$ cat src/rtl/muldiv_pkg.sv
// Shared opcodes, FSM state encoding and iteration count for the execute-stage mul/div unit.
package muldiv_pkg;

  localparam int ITER_DEFAULT = 32;

  localparam logic [2:0] OP_NOP   = 3'b000;
  localparam logic [2:0] OP_MULT  = 3'b001;
  localparam logic [2:0] OP_MULTU = 3'b010;
  localparam logic [2:0] OP_DIV   = 3'b011;
  localparam logic [2:0] OP_DIVU  = 3'b100;
  localparam logic [2:0] OP_MTHI  = 3'b101;
  localparam logic [2:0] OP_MTLO  = 3'b110;

  typedef enum logic [1:0] {
    IDLE = 2'd0,
    MUL  = 2'd1,
    DIV  = 2'd2,
    FIX  = 2'd3
  } state_t;

  // Magnitude of a 32-bit value; 80000000 maps to itself, which the overflow case relies on.
  function automatic logic [31:0] mag32(input logic [31:0] v, input logic is_signed);
    return (is_signed && v[31]) ? (~v + 32'd1) : v;
  endfunction

endpackage

$ cat src/rtl/muldiv_div_step.sv
// One restoring-division step: shift the next dividend bit into the remainder and
// subtract the divisor when it fits, shifting the resulting quotient bit in.
module muldiv_div_step (
  input  logic [31:0] i_rem,
  input  logic [31:0] i_quo,
  input  logic [31:0] i_div,
  output logic [31:0] o_rem,
  output logic [31:0] o_quo
);

  logic [32:0] w_shift;
  logic [31:0] w_diff;
  logic        w_ge;

  assign w_shift = {i_rem, i_quo[31]};
  assign w_ge    = (w_shift >= {1'b0, i_div});
  // When the subtraction is taken the true difference is below the divisor, so 32 bits suffice.
  assign w_diff  = w_shift[31:0] - i_div;
  assign o_rem   = w_ge ? w_diff : w_shift[31:0];
  assign o_quo   = {i_quo[30:0], w_ge};

endmodule

$ cat src/rtl/pipeline_execute_muldiv.sv
// Iterative multiply/divide unit with HI/LO registers for the execute stage.
// Define PIPELINE_EXECUTE_MULDIV_FAST_MUL_EN to replace the shift-add multiply with a single-cycle multiplier.
module pipeline_execute_muldiv
  import muldiv_pkg::*;
#(
  parameter int ITER = ITER_DEFAULT
) (
  input  logic        Clk,
  input  logic        Reset,
  input  logic        StartE,
  input  logic [2:0]  MulDivOpE,
  input  logic [31:0] SrcAE,
  input  logic [31:0] SrcBE,
  input  logic        ReadHiLoE,
  output logic [31:0] HiOut,
  output logic [31:0] LoOut,
  output logic        Busy,
  output logic        StallReq,
  output logic        Done
);

  localparam int CNT_W = (ITER > 1) ? $clog2(ITER) : 1;
  localparam logic [CNT_W-1:0] CNT_LAST = CNT_W'(ITER - 1);

  state_t           r_state;
  logic [31:0]      r_hi;
  logic [31:0]      r_lo;
  logic             r_done;
  logic [CNT_W-1:0] r_cnt;
  logic [63:0]      r_a;
  logic [31:0]      r_b;
  logic [63:0]      r_acc;
  logic             r_is_div;
  logic             r_dz;
  logic             r_neg_q;
  logic             r_neg_r;

  logic             w_signed;
  logic [31:0]      w_a_mag;
  logic [31:0]      w_b_mag;
  logic [31:0]      w_step_rem;
  logic [31:0]      w_step_quo;
  logic [63:0]      w_prod;
  logic [31:0]      w_fix_hi;
  logic [31:0]      w_fix_lo;

  assign w_signed = (MulDivOpE == OP_MULT) || (MulDivOpE == OP_DIV);
  assign w_a_mag  = mag32(SrcAE, w_signed);
  assign w_b_mag  = mag32(SrcBE, w_signed);

  // Divide datapath: r_acc holds {remainder, quotient/dividend}.
  muldiv_div_step u_div_step (
    .i_rem (r_acc[63:32]),
    .i_quo (r_acc[31:0]),
    .i_div (r_b),
    .o_rem (w_step_rem),
    .o_quo (w_step_quo)
  );

  always_comb begin
    w_prod   = r_neg_q ? (~r_acc + 64'd1) : r_acc;
    w_fix_hi = w_prod[63:32];
    w_fix_lo = w_prod[31:0];
    if (r_dz) begin
      w_fix_hi = r_acc[63:32];
      w_fix_lo = r_acc[31:0];
    end else if (r_is_div) begin
      w_fix_lo = r_neg_q ? (~r_acc[31:0] + 32'd1) : r_acc[31:0];
      w_fix_hi = r_neg_r ? (~r_acc[63:32] + 32'd1) : r_acc[63:32];
    end
  end

  always_ff @(posedge Clk) begin
    if (Reset) begin
      r_state  <= IDLE;
      r_hi     <= '0;
      r_lo     <= '0;
      r_done   <= 1'b0;
      r_cnt    <= '0;
      r_a      <= '0;
      r_b      <= '0;
      r_acc    <= '0;
      r_is_div <= 1'b0;
      r_dz     <= 1'b0;
      r_neg_q  <= 1'b0;
      r_neg_r  <= 1'b0;
    end else begin
      r_done <= 1'b0;
      case (r_state)
        IDLE: begin
          if (StartE) begin
            case (MulDivOpE)
              OP_MULT, OP_MULTU: begin
                r_is_div <= 1'b0;
                r_dz     <= 1'b0;
                r_neg_q  <= w_signed && (SrcAE[31] ^ SrcBE[31]);
                r_neg_r  <= 1'b0;
                r_cnt    <= '0;
`ifdef PIPELINE_EXECUTE_MULDIV_FAST_MUL_EN
                r_acc    <= {32'd0, w_a_mag} * {32'd0, w_b_mag};
                r_state  <= FIX;
`else
                r_a      <= {32'd0, w_a_mag};
                r_b      <= w_b_mag;
                r_acc    <= '0;
                r_state  <= MUL;
`endif
              end
              OP_DIV, OP_DIVU: begin
                r_is_div <= 1'b1;
                r_cnt    <= '0;
                r_b      <= w_b_mag;
                r_neg_q  <= w_signed && (SrcAE[31] ^ SrcBE[31]);
                r_neg_r  <= w_signed && SrcAE[31];
                // Divide by zero skips the iterations and writes the fixed result pattern.
                if (SrcBE == 32'd0) begin
                  r_dz    <= 1'b1;
                  r_acc   <= {SrcAE, 32'hFFFF_FFFF};
                  r_state <= FIX;
                end else begin
                  r_dz    <= 1'b0;
                  r_acc   <= {32'd0, w_a_mag};
                  r_state <= DIV;
                end
              end
              OP_MTHI: r_hi <= SrcAE;
              OP_MTLO: r_lo <= SrcAE;
              default: ;
            endcase
          end
        end
        MUL: begin
          if (r_b[0]) begin
            r_acc <= r_acc + r_a;
          end
          r_a <= r_a << 1;
          r_b <= r_b >> 1;
          if (r_cnt == CNT_LAST) begin
            r_cnt   <= '0;
            r_state <= FIX;
          end else begin
            r_cnt <= r_cnt + 1'b1;
          end
        end
        DIV: begin
          r_acc <= {w_step_rem, w_step_quo};
          if (r_cnt == CNT_LAST) begin
            r_cnt   <= '0;
            r_state <= FIX;
          end else begin
            r_cnt <= r_cnt + 1'b1;
          end
        end
        FIX: begin
          r_hi    <= w_fix_hi;
          r_lo    <= w_fix_lo;
          r_done  <= 1'b1;
          r_state <= IDLE;
        end
        default: r_state <= IDLE;
      endcase
    end
  end

  assign HiOut    = r_hi;
  assign LoOut    = r_lo;
  assign Busy     = (r_state != IDLE);
  assign StallReq = Busy && (StartE || ReadHiLoE);
  assign Done     = r_done;

endmodule
$ cat config.mk
export PLATFORM = asap7
export DESIGN_NAME = pipeline_execute_muldiv
export DESIGN_NICKNAME = d
export VERILOG_FILES = /design/src/rtl/muldiv_pkg.sv /design/src/rtl/muldiv_div_step.sv /design/src/rtl/pipeline_execute_muldiv.sv
export SDC_FILE = /design/constraint.sdc
export NUM_CORES = 1
export LEC_CHECK = 0
export ABC_CLOCK_PERIOD_IN_PS = 443
export BUFFER_PORTS_ARGS = -buffer_cell BUFx2_ASAP7_75t_R
export CORE_ASPECT_RATIO = 0.75
export CORE_MARGIN = 2
export CORE_UTILIZATION = 45
export CORNER = BC
export CTS_BUF_LIST = BUFx4_ASAP7_75t_R BUFx8_ASAP7_75t_R
export DETAILED_ROUTE_END_ITERATION = 12
export SYNTH_ARGS = -nofsm -noshare
export SYNTH_HDL_FRONTEND = slang
export SYNTH_HIERARCHICAL = 1
export SYNTH_MINIMUM_KEEP_SIZE = 0
export SYNTH_SLANG_ARGS = --single-unit
export TNS_END_PERCENT = 20
$ cat constraint.sdc
# times in ps, capacitances in fF
create_clock -name Clk -period 443 [get_ports Clk]
set_clock_uncertainty 10 [all_clocks]
set_input_delay 88.6 -clock Clk [delete_from_list [all_inputs] [get_ports Clk]]
set_output_delay 88.6 -clock Clk [all_outputs]
set_load 3 [all_outputs]
; ---- Yosys cells after proc, flatten, opt, wreduce, memory -nomap -nowiden
; Cells that the tools add are included.
[totals]
reg_bits = 236
input_bits = 71
output_inout_bits = 67
[op_classes]
reduce_logical = 27
n_eq_ne = 18
n_bitwise = 6
order_cmp = 1
n_addsub = 8
mux = 41
[op_table]
columns = op, n
row1 = $mux W32, 15
row2 = $mux W64, 6
row3 = $pmux W64 S2, 2
row4 = $pmux W32 S2, 3
row5 = $pmux W64 S3, 1
row6 = $add A32 B1 Y32 const B, 4
row7 = $not A32 Y32, 4
row8 = $add A64 B1 Y64 const B, 1
row9 = $add A64 B64 Y64, 1
row10 = $not A64 Y64, 1
row11 = $ge A33 B32 Y1, 1
row12 = $logic_not A32 Y1, 1
row13 = $sub A32 B32 Y32, 1
row14 = $reduce_and A3 Y1, 8
row15 = $mux W5, 3
row16 = $pmux W5 S2, 1
row17 = $reduce_bool A2 Y1, 5
row18 = $eq A3 B3 Y1 const B, 3
row19 = $ne A2 B1 Y1 const B, 4
row20 = $eq A3 B2 Y1 const B, 2
row21 = $ne A2 B2 Y1 const B, 3
row22 = $pmux W1 S2, 3
row23 = $pmux W2 S3, 1
row24 = $reduce_or A2 Y1, 3
row25 = 16 further kinds, 24

; ---- Longest topological paths before layout
; Gate-level depths: netlist of run 1.
[depth]
word_depth = 8
ltp_mapped = 18
mapped_depth_nobuf = 15

; ---- Hierarchy
; The synthesis of run 1 kept the hierarchy.
[modules_own_cells]
columns = mod, instances, cells_per_inst, area_each_um2
row1 = pipeline_execute_muldiv, 1, 2691, 327.627
row2 = muldiv_div_step, 1, 478, 50.199

; ---- Worst setup path after synthesis of run 1
; No wires, ideal clock.
[synth_path]
kind = reg-to-reg
startpoint = register r_acc[33]
endpoint = register r_acc[59]
path_stages_with_launch = 18
setup_slack_ps = 49.7
required_time_ps = 419.9
arrival_ps = 370.2
path_buffers = 2
cell_sequence = DFFHQNx1 BUFx2 INVx1 INVx1 AO221x1 AO222x2 AND2x2 OAI21x1 AO211x2 AOI21x1 INVx2 BUFx3 AND4x1 OR5x1 AO221x1 INVx1 OA211x2 AOI221x1
[synth_between]
elab_chain_cells = 3
word_cells_on_any_way = 6
classes_between = add/sub (2) / order compare (1) / mux (3)
[synth_lines]
columns = item, line_no
row1 = start: declaration, pipeline_execute_muldiv.sv:32  ; logic [63:0] r_acc;
row2 = start signal: assignment, pipeline_execute_muldiv.sv:118  ; r_acc <= {SrcAE, 32'hFFFF_FFFF};
row3 = start signal: assignment, pipeline_execute_muldiv.sv:122  ; r_acc <= {32'd0, w_a_mag};
row4 = start signal: assignment, pipeline_execute_muldiv.sv:134  ; r_acc <= r_acc + r_a;
row5 = $sub A32 B32 Y32 or $ge A33 B32 Y1 (tied branches), "muldiv_div_step.sv:18, muldiv_div_step.sv:16"
row6 = $mux W32 (*), muldiv_div_step.sv:19  ; assign o_rem = w_ge ? w_diff : w_shift[31:0];
row7 = via w_step_rem[27], pipeline_execute_muldiv.sv:41  ; logic [31:0] w_step_rem;
row8 = $pmux W64 S3 (*), pipeline_execute_muldiv.sv:89  ; case (r_state)
; The timed path passes the listed nets; every way through them passes the cells marked *. The select of a mux whose other input is x is not followed.
; A chain may end at the register's enable or synchronous reset.

; ---- Final worst setup path of run 1
[layout_path]
startpoint = register r_acc[33]
endpoint = register r_acc[59]
[layout_between]
elab_chain_cells = 3
word_cells_on_any_way = 6
classes_between = add/sub (2) / order compare (1) / mux (3)
[layout_lines]
columns = item, line_no
row1 = $ge A33 B32 Y1, muldiv_div_step.sv:16  ; assign w_ge = (w_shift >= {1'b0, i_div});
row2 = via w_step_quo[0], pipeline_execute_muldiv.sv:42  ; logic [31:0] w_step_quo;
row3 = $mux W32, muldiv_div_step.sv:19
row4 = via w_step_rem[27], pipeline_execute_muldiv.sv:41
row5 = $pmux W64 S3, pipeline_execute_muldiv.sv:89
; The timed path passes the listed nets, and every way through them passes these cells. The select of a mux whose other input is x is not followed.

==> out/qor.yml, run 1 <==
hp-class: "flop to flop"
p_seq_share_pct: 27.5
r2r-end: "r_acc[59]$_SDFFE_PP0P_"
firstDrtPassIters: 4
drt_iter0_drc: 956
fillCellCount: 4275
fin_crit_ps: 408
r2r_setup_slack_ps: 35
tns_ps: 0
swShare_pct: 38.6
p_leak_nw: 270
p_sw_mw: 1.42
path_clk_slew_ps: 12
place_area_um2: 380
coreArea_um2: 829
globalplace.congestion: 0.652
die_h_um: 29.1
drive_gt1_share_pct: 43.6
tightest_slew_ps: 219
clk_path_buf_depth: 3
multi_input_area_um2: 276
grt_usage_pct: 12.8
fmax_mhz: 2450
die_w_um: 37.5
h-tree-depth: 1
slew_viol_final: 0
postRouteAntennaNets: 0
intPower_mw: 2.26
syn_nets: 3242
synthDominantCellAreaShare_pct: 18.2
cts_resized: 0
grt_overflow: 0
critPathCapture: "r_acc[59]$_SDFFE_PP0P_"
wire_per_inst_um: 3.66
postCtsSetupRepairBufs: 0
ys_seq_elements: 236
yosysWarnings: 33
diodes: 0
area_growth_pct: 2.50
final.period_utilization_pct: 92.1
startpoint_type: "flop"
critPathMaxFanout: 31
ir_worst_vdd_mv: 2.75
die_area_um2: 1090
r2r-start: "r_acc[33]$_SDFFE_PP0P_"
root_buffer: "BUFx8"
initial_core_util_pct: 45.6
postCtsHoldBufs: 0
finalHoldViolCount: 0
vias: 32400
worstSkewPairLatency_ps: 71
status: "complete, no violations"
grt_start_max_net_pins: 62
reg2regPathDepth: 15
grt_pass1_wl_mm: 17.3
ys_seq_area_share_pct: 18.2
end_kind: "flop"
path_class: "flop to flop"
cellPowerDensity_nw_per_um2: 9520
hpwl_mm: 9.69
cts_made_buffers: 30
ios: 138
clkSinkCount: 236
worstPathArrival_ps: 453
drc: 0
rsz0062_at_grt: "no"
numPortBuffers: 137
synth_cell_type_count: 44
slew_headroom_pct: 31.6
synth_area_per_cell_um2: 0.119
seqCellArea_um2: 68.8
pwr-share-comb_pct: 53.3
finalNetCount: 3197
synth_area_leaders: "DFFHQNx1 (18%), XNOR2x2 (11%), AO21x1 (5.8%), AND2x2 (5.3%), BUFx2 (5.2%)"
syn_inst: 3169
cp-startpoint: "r_acc[33]$_SDFFE_PP0P_"
setup_viol: 0
syn_area_um2: 378
cts_tree: "built"
cp.required_ps: 488
drt_wl_total_mm: 12.3
pwr-share-clk_pct: 19.2
final_cell_area_um2: 387
viasPerCell: 9.59
rows: 92
cap_violations: 0
grt_pass1_vias: 27000
yosysTopAreaCell: "DFFHQNx1"
==> kinds of logic (layout without fill, tap and decap cells) <==
group / count (synthesis) / in the layout / synth area share, %
fa+ha+maj: 62 / 62 / 2.19
flops: 236 / 236 / 18.2
xor+xnor: 343 / 343 / 14.6
compound gates: 979 / 979 / 32.2
buf+inv: 556 / 529 / 8.72
simple gates: 993 / 993 / 24.1
==> critical path, stage by stage, from the launching register on <==
cell and delay (ps):
DFFHQNx1 38, INVx1 21, INVx1 20, AO221x1 25, AO222x2 32, AND2x2 19
OAI21x1 22, AO211x2 33, AOI21x1 12, INVx2 43, AND4x1 30, OR5x1 17
AO221x1 21, INVx1 7, OA211x2 26, AOI221x1 11
==> through the flow <==
| step | hold WS [ps] | utilization, % | setup WS [ps] | cells | total power [mW] |
|---|---|---|---|---|---|
| final | 30.9 | 46.7 | 34.9 | 3373 | 3.69 |
| after detailed placement | 30.1 | 45.9 | 45.8 | 3323 | 2.96 |
| after global placement | 30.8 | 45.9 | 48.3 | 3323 | 2.96 |
| after floorplan | 29.0 | - | 49.7 | 3169 | 2.73 |
| after CTS | 31.0 | 46.7 | 39.3 | 3373 | 3.66 |
| after global routing | 31.9 | 46.7 | 21.7 | 3373 | 3.77 |
==> cells in the final DEF (no fill, tap or decap), drive strengths merged, types with 28 or more instances in the layout <==
cell,count
DFFHQN,236
AOI211,35
AND2,230
AO21,249
AOI21,72
OA222,64
XOR2,76
BUF,247
XNOR2,267
OR4,40
MAJ,60
AO221,89
OA21,138
OA211,118
INV,282
AND3,122
NOR2,99
OAI22,46
OR2,89
OAI21,49
AND4,100
NAND2,167
OA22,28
OR3,92
==> registers in the layout, summed over array words and instances, names as in the netlist <==
register  flops
r_dz          1
r_a          64
r_neg_q       1
r_cnt         5
Done          1
LoOut        32
r_neg_r       1
r_is_div      1
r_b          32
HiOut        32
r_acc        64
r_state       2
==> layout make-up <==
type | instances | area share (%)
clock inverters | 10 | 0.184
well taps | 231 | 1.74
clock buffers | 40 | 1.66
repair buffers | 207 | 4.26
multi-input cells | 2377 | 71.3
inverters | 272 | 3.09
flip-flops and latches | 236 | 17.8
==> power by group through the flow <==
stage | combinational [mW] | sequential [mW] | clock (mW)
6_report | 1.97 | 1.01 | 0.708
5_1_grt | 2.01 | 1.02 | 0.742
4_1_cts | 1.94 | 1.01 | 0.712
3_5_place_dp | 1.93 | 1.03 | 0
3_3_place_gp | 1.92 | 1.03 | 0
2_1_floorplan | 1.76 | 0.963 | 0
==> worst min path at each step <==
stage / depth (start not counted) / endpoint / from
after floorplan: 1 / LoOut[20]$_SDFFE_PP0P_ / LoOut[20]$_SDFFE_PP0P_
after global placement: 1 / LoOut[31]$_SDFFE_PP0P_ / LoOut[31]$_SDFFE_PP0P_
after detailed placement: 1 / LoOut[12]$_SDFFE_PP0P_ / LoOut[12]$_SDFFE_PP0P_
after CTS: 1 / LoOut[12]$_SDFFE_PP0P_ / LoOut[12]$_SDFFE_PP0P_
after global routing: 1 / LoOut[31]$_SDFFE_PP0P_ / LoOut[31]$_SDFFE_PP0P_
final: 1 / LoOut[12]$_SDFFE_PP0P_ / LoOut[12]$_SDFFE_PP0P_
==> synth_stat cells (all sizes together) <==
| cell type | instances |
|---|---|
| FA | 2 |
| AO32 | 12 |
| OR3 | 92 |
| AOI21 | 72 |
| OA31 | 5 |
| NAND3 | 4 |
| NOR3 | 10 |
| AOI221 | 20 |
| OA211 | 118 |
| AO221 | 89 |
| OAI21 | 49 |
| OR5 | 16 |
| MAJ | 60 |
| AND3 | 122 |
| AOI211 | 35 |
| OA21 | 138 |
| NAND2 | 167 |
| AO21 | 249 |
| AO31 | 8 |
| AND2 | 230 |
| AO22 | 14 |
| XNOR2 | 267 |
| OA22 | 28 |
| OA222 | 64 |
| AO222 | 7 |
| INV | 272 |
| AO211 | 13 |
| BUF | 284 |
| NOR2 | 99 |
| OR2 | 89 |
| DFFHQN | 236 |
| AND5 | 24 |
| AND4 | 100 |
| OAI22 | 46 |
| OR4 | 40 |
| OA221 | 5 |
| AOI22 | 7 |
| XOR2 | 76 |
==> metal layers <==
metal	up-vias	GRT usage (%)	routed length, um
M1	11300	-	-
M2	17700	31.7	4630
M3	3038	22.2	5150
M4	301	7.06	2200
M5	13	2.15	343
M6	0	0	16
M7	-	0	0
No activity file was read; power rests on OpenSTA's default activity.
==> inputs of run 2 (changes only) <==
--- a/config.mk
+++ b/config.mk
@@ -12,7 +12,9 @@
 export CORE_UTILIZATION = 45
 export CORNER = BC
 export CTS_BUF_LIST = BUFx4_ASAP7_75t_R BUFx8_ASAP7_75t_R
+export CTS_CLUSTER_DIAMETER = 10
 export DETAILED_ROUTE_END_ITERATION = 12
+export PLACE_DENSITY_LB_ADDON = 0.05
 export SYNTH_ARGS = -nofsm -noshare
 export SYNTH_HDL_FRONTEND = slang
 export SYNTH_HIERARCHICAL = 1
==> run 2 against run 1 <==
  * Power grew 2.5%
  * Via count up 0.45%
  * Design area rose by 0.57%
  * Register-to-register slack is essentially flat
  * Fmax up 0.14%
  * Flip-flop and latch count unchanged
  * Combinational power is essentially flat
  * Clock power is 11% higher
  * Sequential share of layout area fell by 0.10 points
  * Critical path depth unchanged
  * First-iteration DRC count is 7.0% lower
  * Die area unchanged
  * Highest routed layer unchanged
==> out/qor.yml, run 2 (synthesis gave the netlist of run 1 again) <==
postCtsHoldBufs: 0
coreArea_um2: 829
reg2regPathDepth: 15
path_cells: "INVx1, INVx1, AO221x1, AO222x2, AND2x2, OAI21x1, AO211x2, AOI21x1, INVx2, AND4x1, OR5x1, AO221x1, INVx1, OA211x2, AOI221x1"
cp-startpoint: "r_acc[33]$_SDFFE_PP0P_"
numPortBuffers: 137
fmax_mhz: 2450
p_leak_nw: 273
worstPathArrival_ps: 453
r2r-start: "r_acc[33]$_SDFFE_PP0P_"
h-tree-depth: 1
mostFrequentLayoutCell: "INVx1"
ios: 138
rows: 92
end_kind: "flop"
grt_pass1_wl_mm: 17.6
dp_slack_ps: 43.6
slew_headroom_pct: 24.5
root_buffer: "BUFx8"
critPathCapture: "r_acc[59]$_SDFFE_PP0P_"
fin_ws_ps: 35.4
cap_violations: 0
viasPerCell: 9.60
vias: 32500
grt_pass1_vias: 26800
die_w_um: 37.5
setup_viol: 0
cts_tree: "built"
rsz0062_at_grt: "no"
final.period_utilization_pct: 92.0
final_cell_area_um2: 389
drt_wl_total_mm: 12.6
cellPowerDensity_nw_per_um2: 9700
tns_ps: 0
finalHoldViolCount: 0
drive_gt1_share_pct: 43.9
ir_worst_vdd_mv: 2.43
power.total_mw: 3.78
hp-class: "flop to flop"
grt_start_max_net_pins: 67
wire_per_inst_um: 3.73
reg_top3: "r_a (64), r_acc (64)"
fin_hold_ws_ps: 30.9
critPathSlowestCell: "DFFHQNx1"
finalNetCount: 3209
postCtsSetupRepairBufs: 0
firstDrtPassIters: 6
path_clk_slew_ps: 13
area_growth_pct: 3.08
cp.required_ps: 488
status: "complete, no violations"
die_area_um2: 1090
globalplace.congestion: 0.642
cts_made_buffers: 31
cts_resized: 0
grt_usage_pct: 13.2
initial_core_util_pct: 45.6
clk_path_buf_depth: 3
r2r-end: "r_acc[59]$_SDFFE_PP0P_"
clkSinkCount: 236
path_class: "flop to flop"
worstSkewPairLatency_ps: 71
critPathMaxFanout: 26
grt_overflow: 0
drc: 0
critPathMaxStageDelay_ps: 38
hpwl_mm: 9.93
tightest_slew_ps: 242
r2r_setup_slack_ps: 35
crit_top_cell: "INVx1"
die_h_um: 29.1
slew_viol_final: 0
final_cell_mix: "INVx1 (268), XNOR2x2 (265), AO21x1 (249), DFFHQNx1 (236), AND2x2 (230)"
fin_crit_ps: 408
startpoint_type: "flop"
postRouteAntennaNets: 0
drt_iter0_drc: 889
diodes: 0
place_area_um2: 381
[run 2: critical path, delay by kind of cell (launching register included)]
kind            cells  cell delay (ps)
compound gates      8              184
buf+inv             4               83
flops               1               38
simple gates        3               68
[run 2: layer usage]
layer / GRT usage (%) / wire, um / vias up
M1: - / - / 11300
M2: 34.0 / 5200 / 18200
M3: 22.7 / 5250 / 2695
M4: 5.95 / 1840 / 259
M5: 1.89 / 326 / 10
M6: 0.173 / 23 / 0
M7: 0 / 0 / -
[run 2: where the power goes]
group	switching [mW]	internal, mW
Combinational	0.989	0.991
Sequential	0.111	0.902
Clock	0.334	0.451
[run 2: worst min path at each step]
stage,from,endpoint,slack (ps),cells after the start
after floorplan,LoOut[20]$_SDFFE_PP0P_,LoOut[20]$_SDFFE_PP0P_,29,1
after global placement,LoOut[12]$_SDFFE_PP0P_,LoOut[12]$_SDFFE_PP0P_,30,1
after detailed placement,LoOut[29]$_SDFFE_PP0P_,LoOut[29]$_SDFFE_PP0P_,30,1
after CTS,LoOut[9]$_SDFFE_PP0P_,LoOut[9]$_SDFFE_PP0P_,31,1
after global routing,LoOut[12]$_SDFFE_PP0P_,LoOut[12]$_SDFFE_PP0P_,33,1
final,LoOut[30]$_SDFFE_PP0P_,LoOut[30]$_SDFFE_PP0P_,31,1
[run 2: final cells by class]
cell class / count / area (um2)
repair buffers: 218 / 17.6
fillers: 4354 / 439
multi-input cells: 2377 / 276
clock buffers: 48 / 7.74
flip-flops and latches: 236 / 68.8
well taps: 231 / 6.74
inverters: 272 / 12.0
clock inverters: 5 / 0.452
[run 2: stage by stage]
stage          cells  util, %
2_1_floorplan   3169        -
3_5_place_dp    3334     46.0
4_1_cts         3387     47.0
5_1_grt         3387     47.0
3_3_place_gp    3334     46.0
6_report        3387     47.0
==> inputs of run 3 (changes only) <==
--- a/config.mk
+++ b/config.mk
@@ -5,7 +5,7 @@
 export SDC_FILE = /design/constraint.sdc
 export NUM_CORES = 1
 export LEC_CHECK = 0
-export ABC_CLOCK_PERIOD_IN_PS = 443
+export ABC_CLOCK_PERIOD_IN_PS = 380
 export BUFFER_PORTS_ARGS = -buffer_cell BUFx2_ASAP7_75t_R
 export CORE_ASPECT_RATIO = 0.75
 export CORE_MARGIN = 2
==> constraint.sdc (replaced) <==
# times in ps, capacitances in fF
create_clock -name Clk -period 380 [get_ports Clk]
set_clock_uncertainty 10 [all_clocks]
set_input_delay 76 -clock Clk [delete_from_list [all_inputs] [get_ports Clk]]
set_output_delay 76 -clock Clk [all_outputs]
set_load 3 [all_outputs]
==> run 3 against run 2 <==
  * Clock-buffer cell count up 3
  * First-iteration DRC count up 7.6%
  * Power up 19%
  * Critical path depth up 1
  * Largest cell class unchanged
  * Largest power group unchanged
  * Highest routed layer unchanged
==> out/qor.yml, run 3 (synthesis gave the netlist of run 1 again) <==
status: "complete, no violations"
dp_slack_ps: 4.47
tightest_slew_ps: 202
die_area_um2: 1090
tns_ps: 0
clkSinkCount: 236
path_clk_slew_ps: 13
critical_path_depth: 16
final_cell_mix: "XNOR2x2 (265), INVx1 (252), AO21x1 (249), DFFHQNx1 (236), AND2x2 (230)"
fmax_mhz: 2670
drt_iter0_drc: 957
area_growth_pct: 4.95
final.period_utilization_pct: 98.6
globalplace.congestion: 0.641
worstSkewPairLatency_ps: 72
ir_worst_vdd_mv: 3.28
path_delay_family: "simple AND/OR/NAND/NOR gates"
grt_pass1_wl_mm: 17.8
die_w_um: 37.5
hpwl_mm: 10.2
path_class: "flop to flop"
diodes: 0
numPortBuffers: 137
setup_viol: 0
vias: 32800
crit_buf_inv: 4
cellPowerDensity_nw_per_um2: 11300
grtUsagem2_pct: 35.1
cts_tree: "built"
postCtsHoldBufs: 0
gr-usage-m4_pct: 6.39
startpoint_type: "flop"
critPathMaxStageDelay_ps: 44
drive_gt1_share_pct: 45.6
wl_m4_mm: 2.05
finalNetCount: 3279
crit_top_cell: "AND4x1"
end_kind: "flop"
top_usage_layer: "M2"
grt_usage_pct: 13.4
grt_overflow: 0
drt_wl_total_mm: 12.9
viasPerCell: 9.48
fin_hold_ws_ps: 27.5
reg2regPathDepth: 16
p_leak_nw: 281
die_h_um: 29.1
grt_start_max_net_pins: 70
grt_pass1_vias: 27000
path_cells: "INVx1, XNOR2x2, AND4x1, AND4x1, AND3x1, AO221x1, AO21x1, AOI21x1, INVx2, BUFx10, AND4x1, OR5x1, AO221x1, INVx1, OA211x2, AOI221x1"
wl_m3_mm: 5.28
use_m3_pct: 22.6
initial_core_util_pct: 45.6
mostFrequentLayoutCell: "XNOR2x2"
cts_made_buffers: 31
wire_per_inst_um: 3.73
coreArea_um2: 829
postRouteAntennaNets: 0
firstDrtPassIters: 4
clk_path_buf_depth: 3
rows: 92
ios: 138
reg_top3: "r_a (64), r_acc (64)"
cp.required_ps: 428
critPathSlowestCell: "DFFHQNx1"
fin_ws_ps: 5.15
worstPathArrival_ps: 422
rsz0062_at_grt: "no"
critPathMaxFanout: 31
slew_viol_final: 0
finalHoldViolCount: 0
fin_crit_ps: 375
hp-class: "primary input to flop"
routedLengthm2_mm: 5.28
root_buffer: "BUFx8"
cap_violations: 0
hold_path_depth: 2
h-tree-depth: 1
drc: 0
slew_headroom_pct: 36.7
==> run 3: worst reg2reg max path: cells and delay by family, from the launching register on <==
family / cells / stage delay (ps)
compound gates: 6 / 104
xor+xnor: 1 / 28
buf+inv: 4 / 57
flops: 1 / 44
simple gates: 5 / 118
==> run 3: path summary, 6_finish.rpt <==
| check | from | endpoint | slack [ps] |
|---|---|---|---|
| max | r_b[4]$_SDFFE_PP0P_ | r_acc[59]$_SDFFE_PP0P_ | 5 |
| min | SrcAE[7] | HiOut[7]$_SDFFE_PP0P_ | 28 |
| max reg2reg | r_b[4]$_SDFFE_PP0P_ | r_acc[59]$_SDFFE_PP0P_ | 5 |
| min reg2reg | LoOut[30]$_SDFFE_PP0P_ | LoOut[30]$_SDFFE_PP0P_ | 31 |
==> run 3: power by group <==
part / total (mW) / switching (mW) / internal [mW]
registers: 1.16 / 0.108 / 1.05
logic: 2.40 / 1.20 / 1.20
clock network: 0.946 / 0.393 / 0.553
==> run 3: metrics by stage <==
stage          total power [mW]  cell area [um2]  std cells  utilization [%]
2_1_floorplan              3.18              378       3169                -
3_3_place_gp               3.53              387       3399             46.7
3_5_place_dp               3.53              387       3399             46.7
4_1_cts                    4.46              396       3455             47.8
5_1_grt                    4.60              397       3460             47.8
6_report                   4.50              397       3460             47.8
==> run 3: routing by layer <==
metal / share of wire, % / vias up
M1: - / 11400
M2: 41 / 18300
M3: 41 / 2832
M4: 16 / 236
M5: 2.1 / 10
M6: 0.13 / 0
M7: 0 / -
==> run 3: final cells by class <==
class | count | area [um2]
clock inverters | 5 | 0.379
fillers | 4337 | 432
well taps | 231 | 6.74
repair buffers | 288 | 24.0
inverters | 272 | 12.2
flip-flops and latches | 236 | 68.8
clock buffers | 51 | 8.19
multi-input cells | 2377 | 276
==> run 3: repair_timing <==
action                     4_1_cts  5_1_grt
gates resized for setup          1       14
hold endpoints to repair         0        0
pin swaps                        0        2
setup endpoints to repair        1        5
setup buffers                    0        5
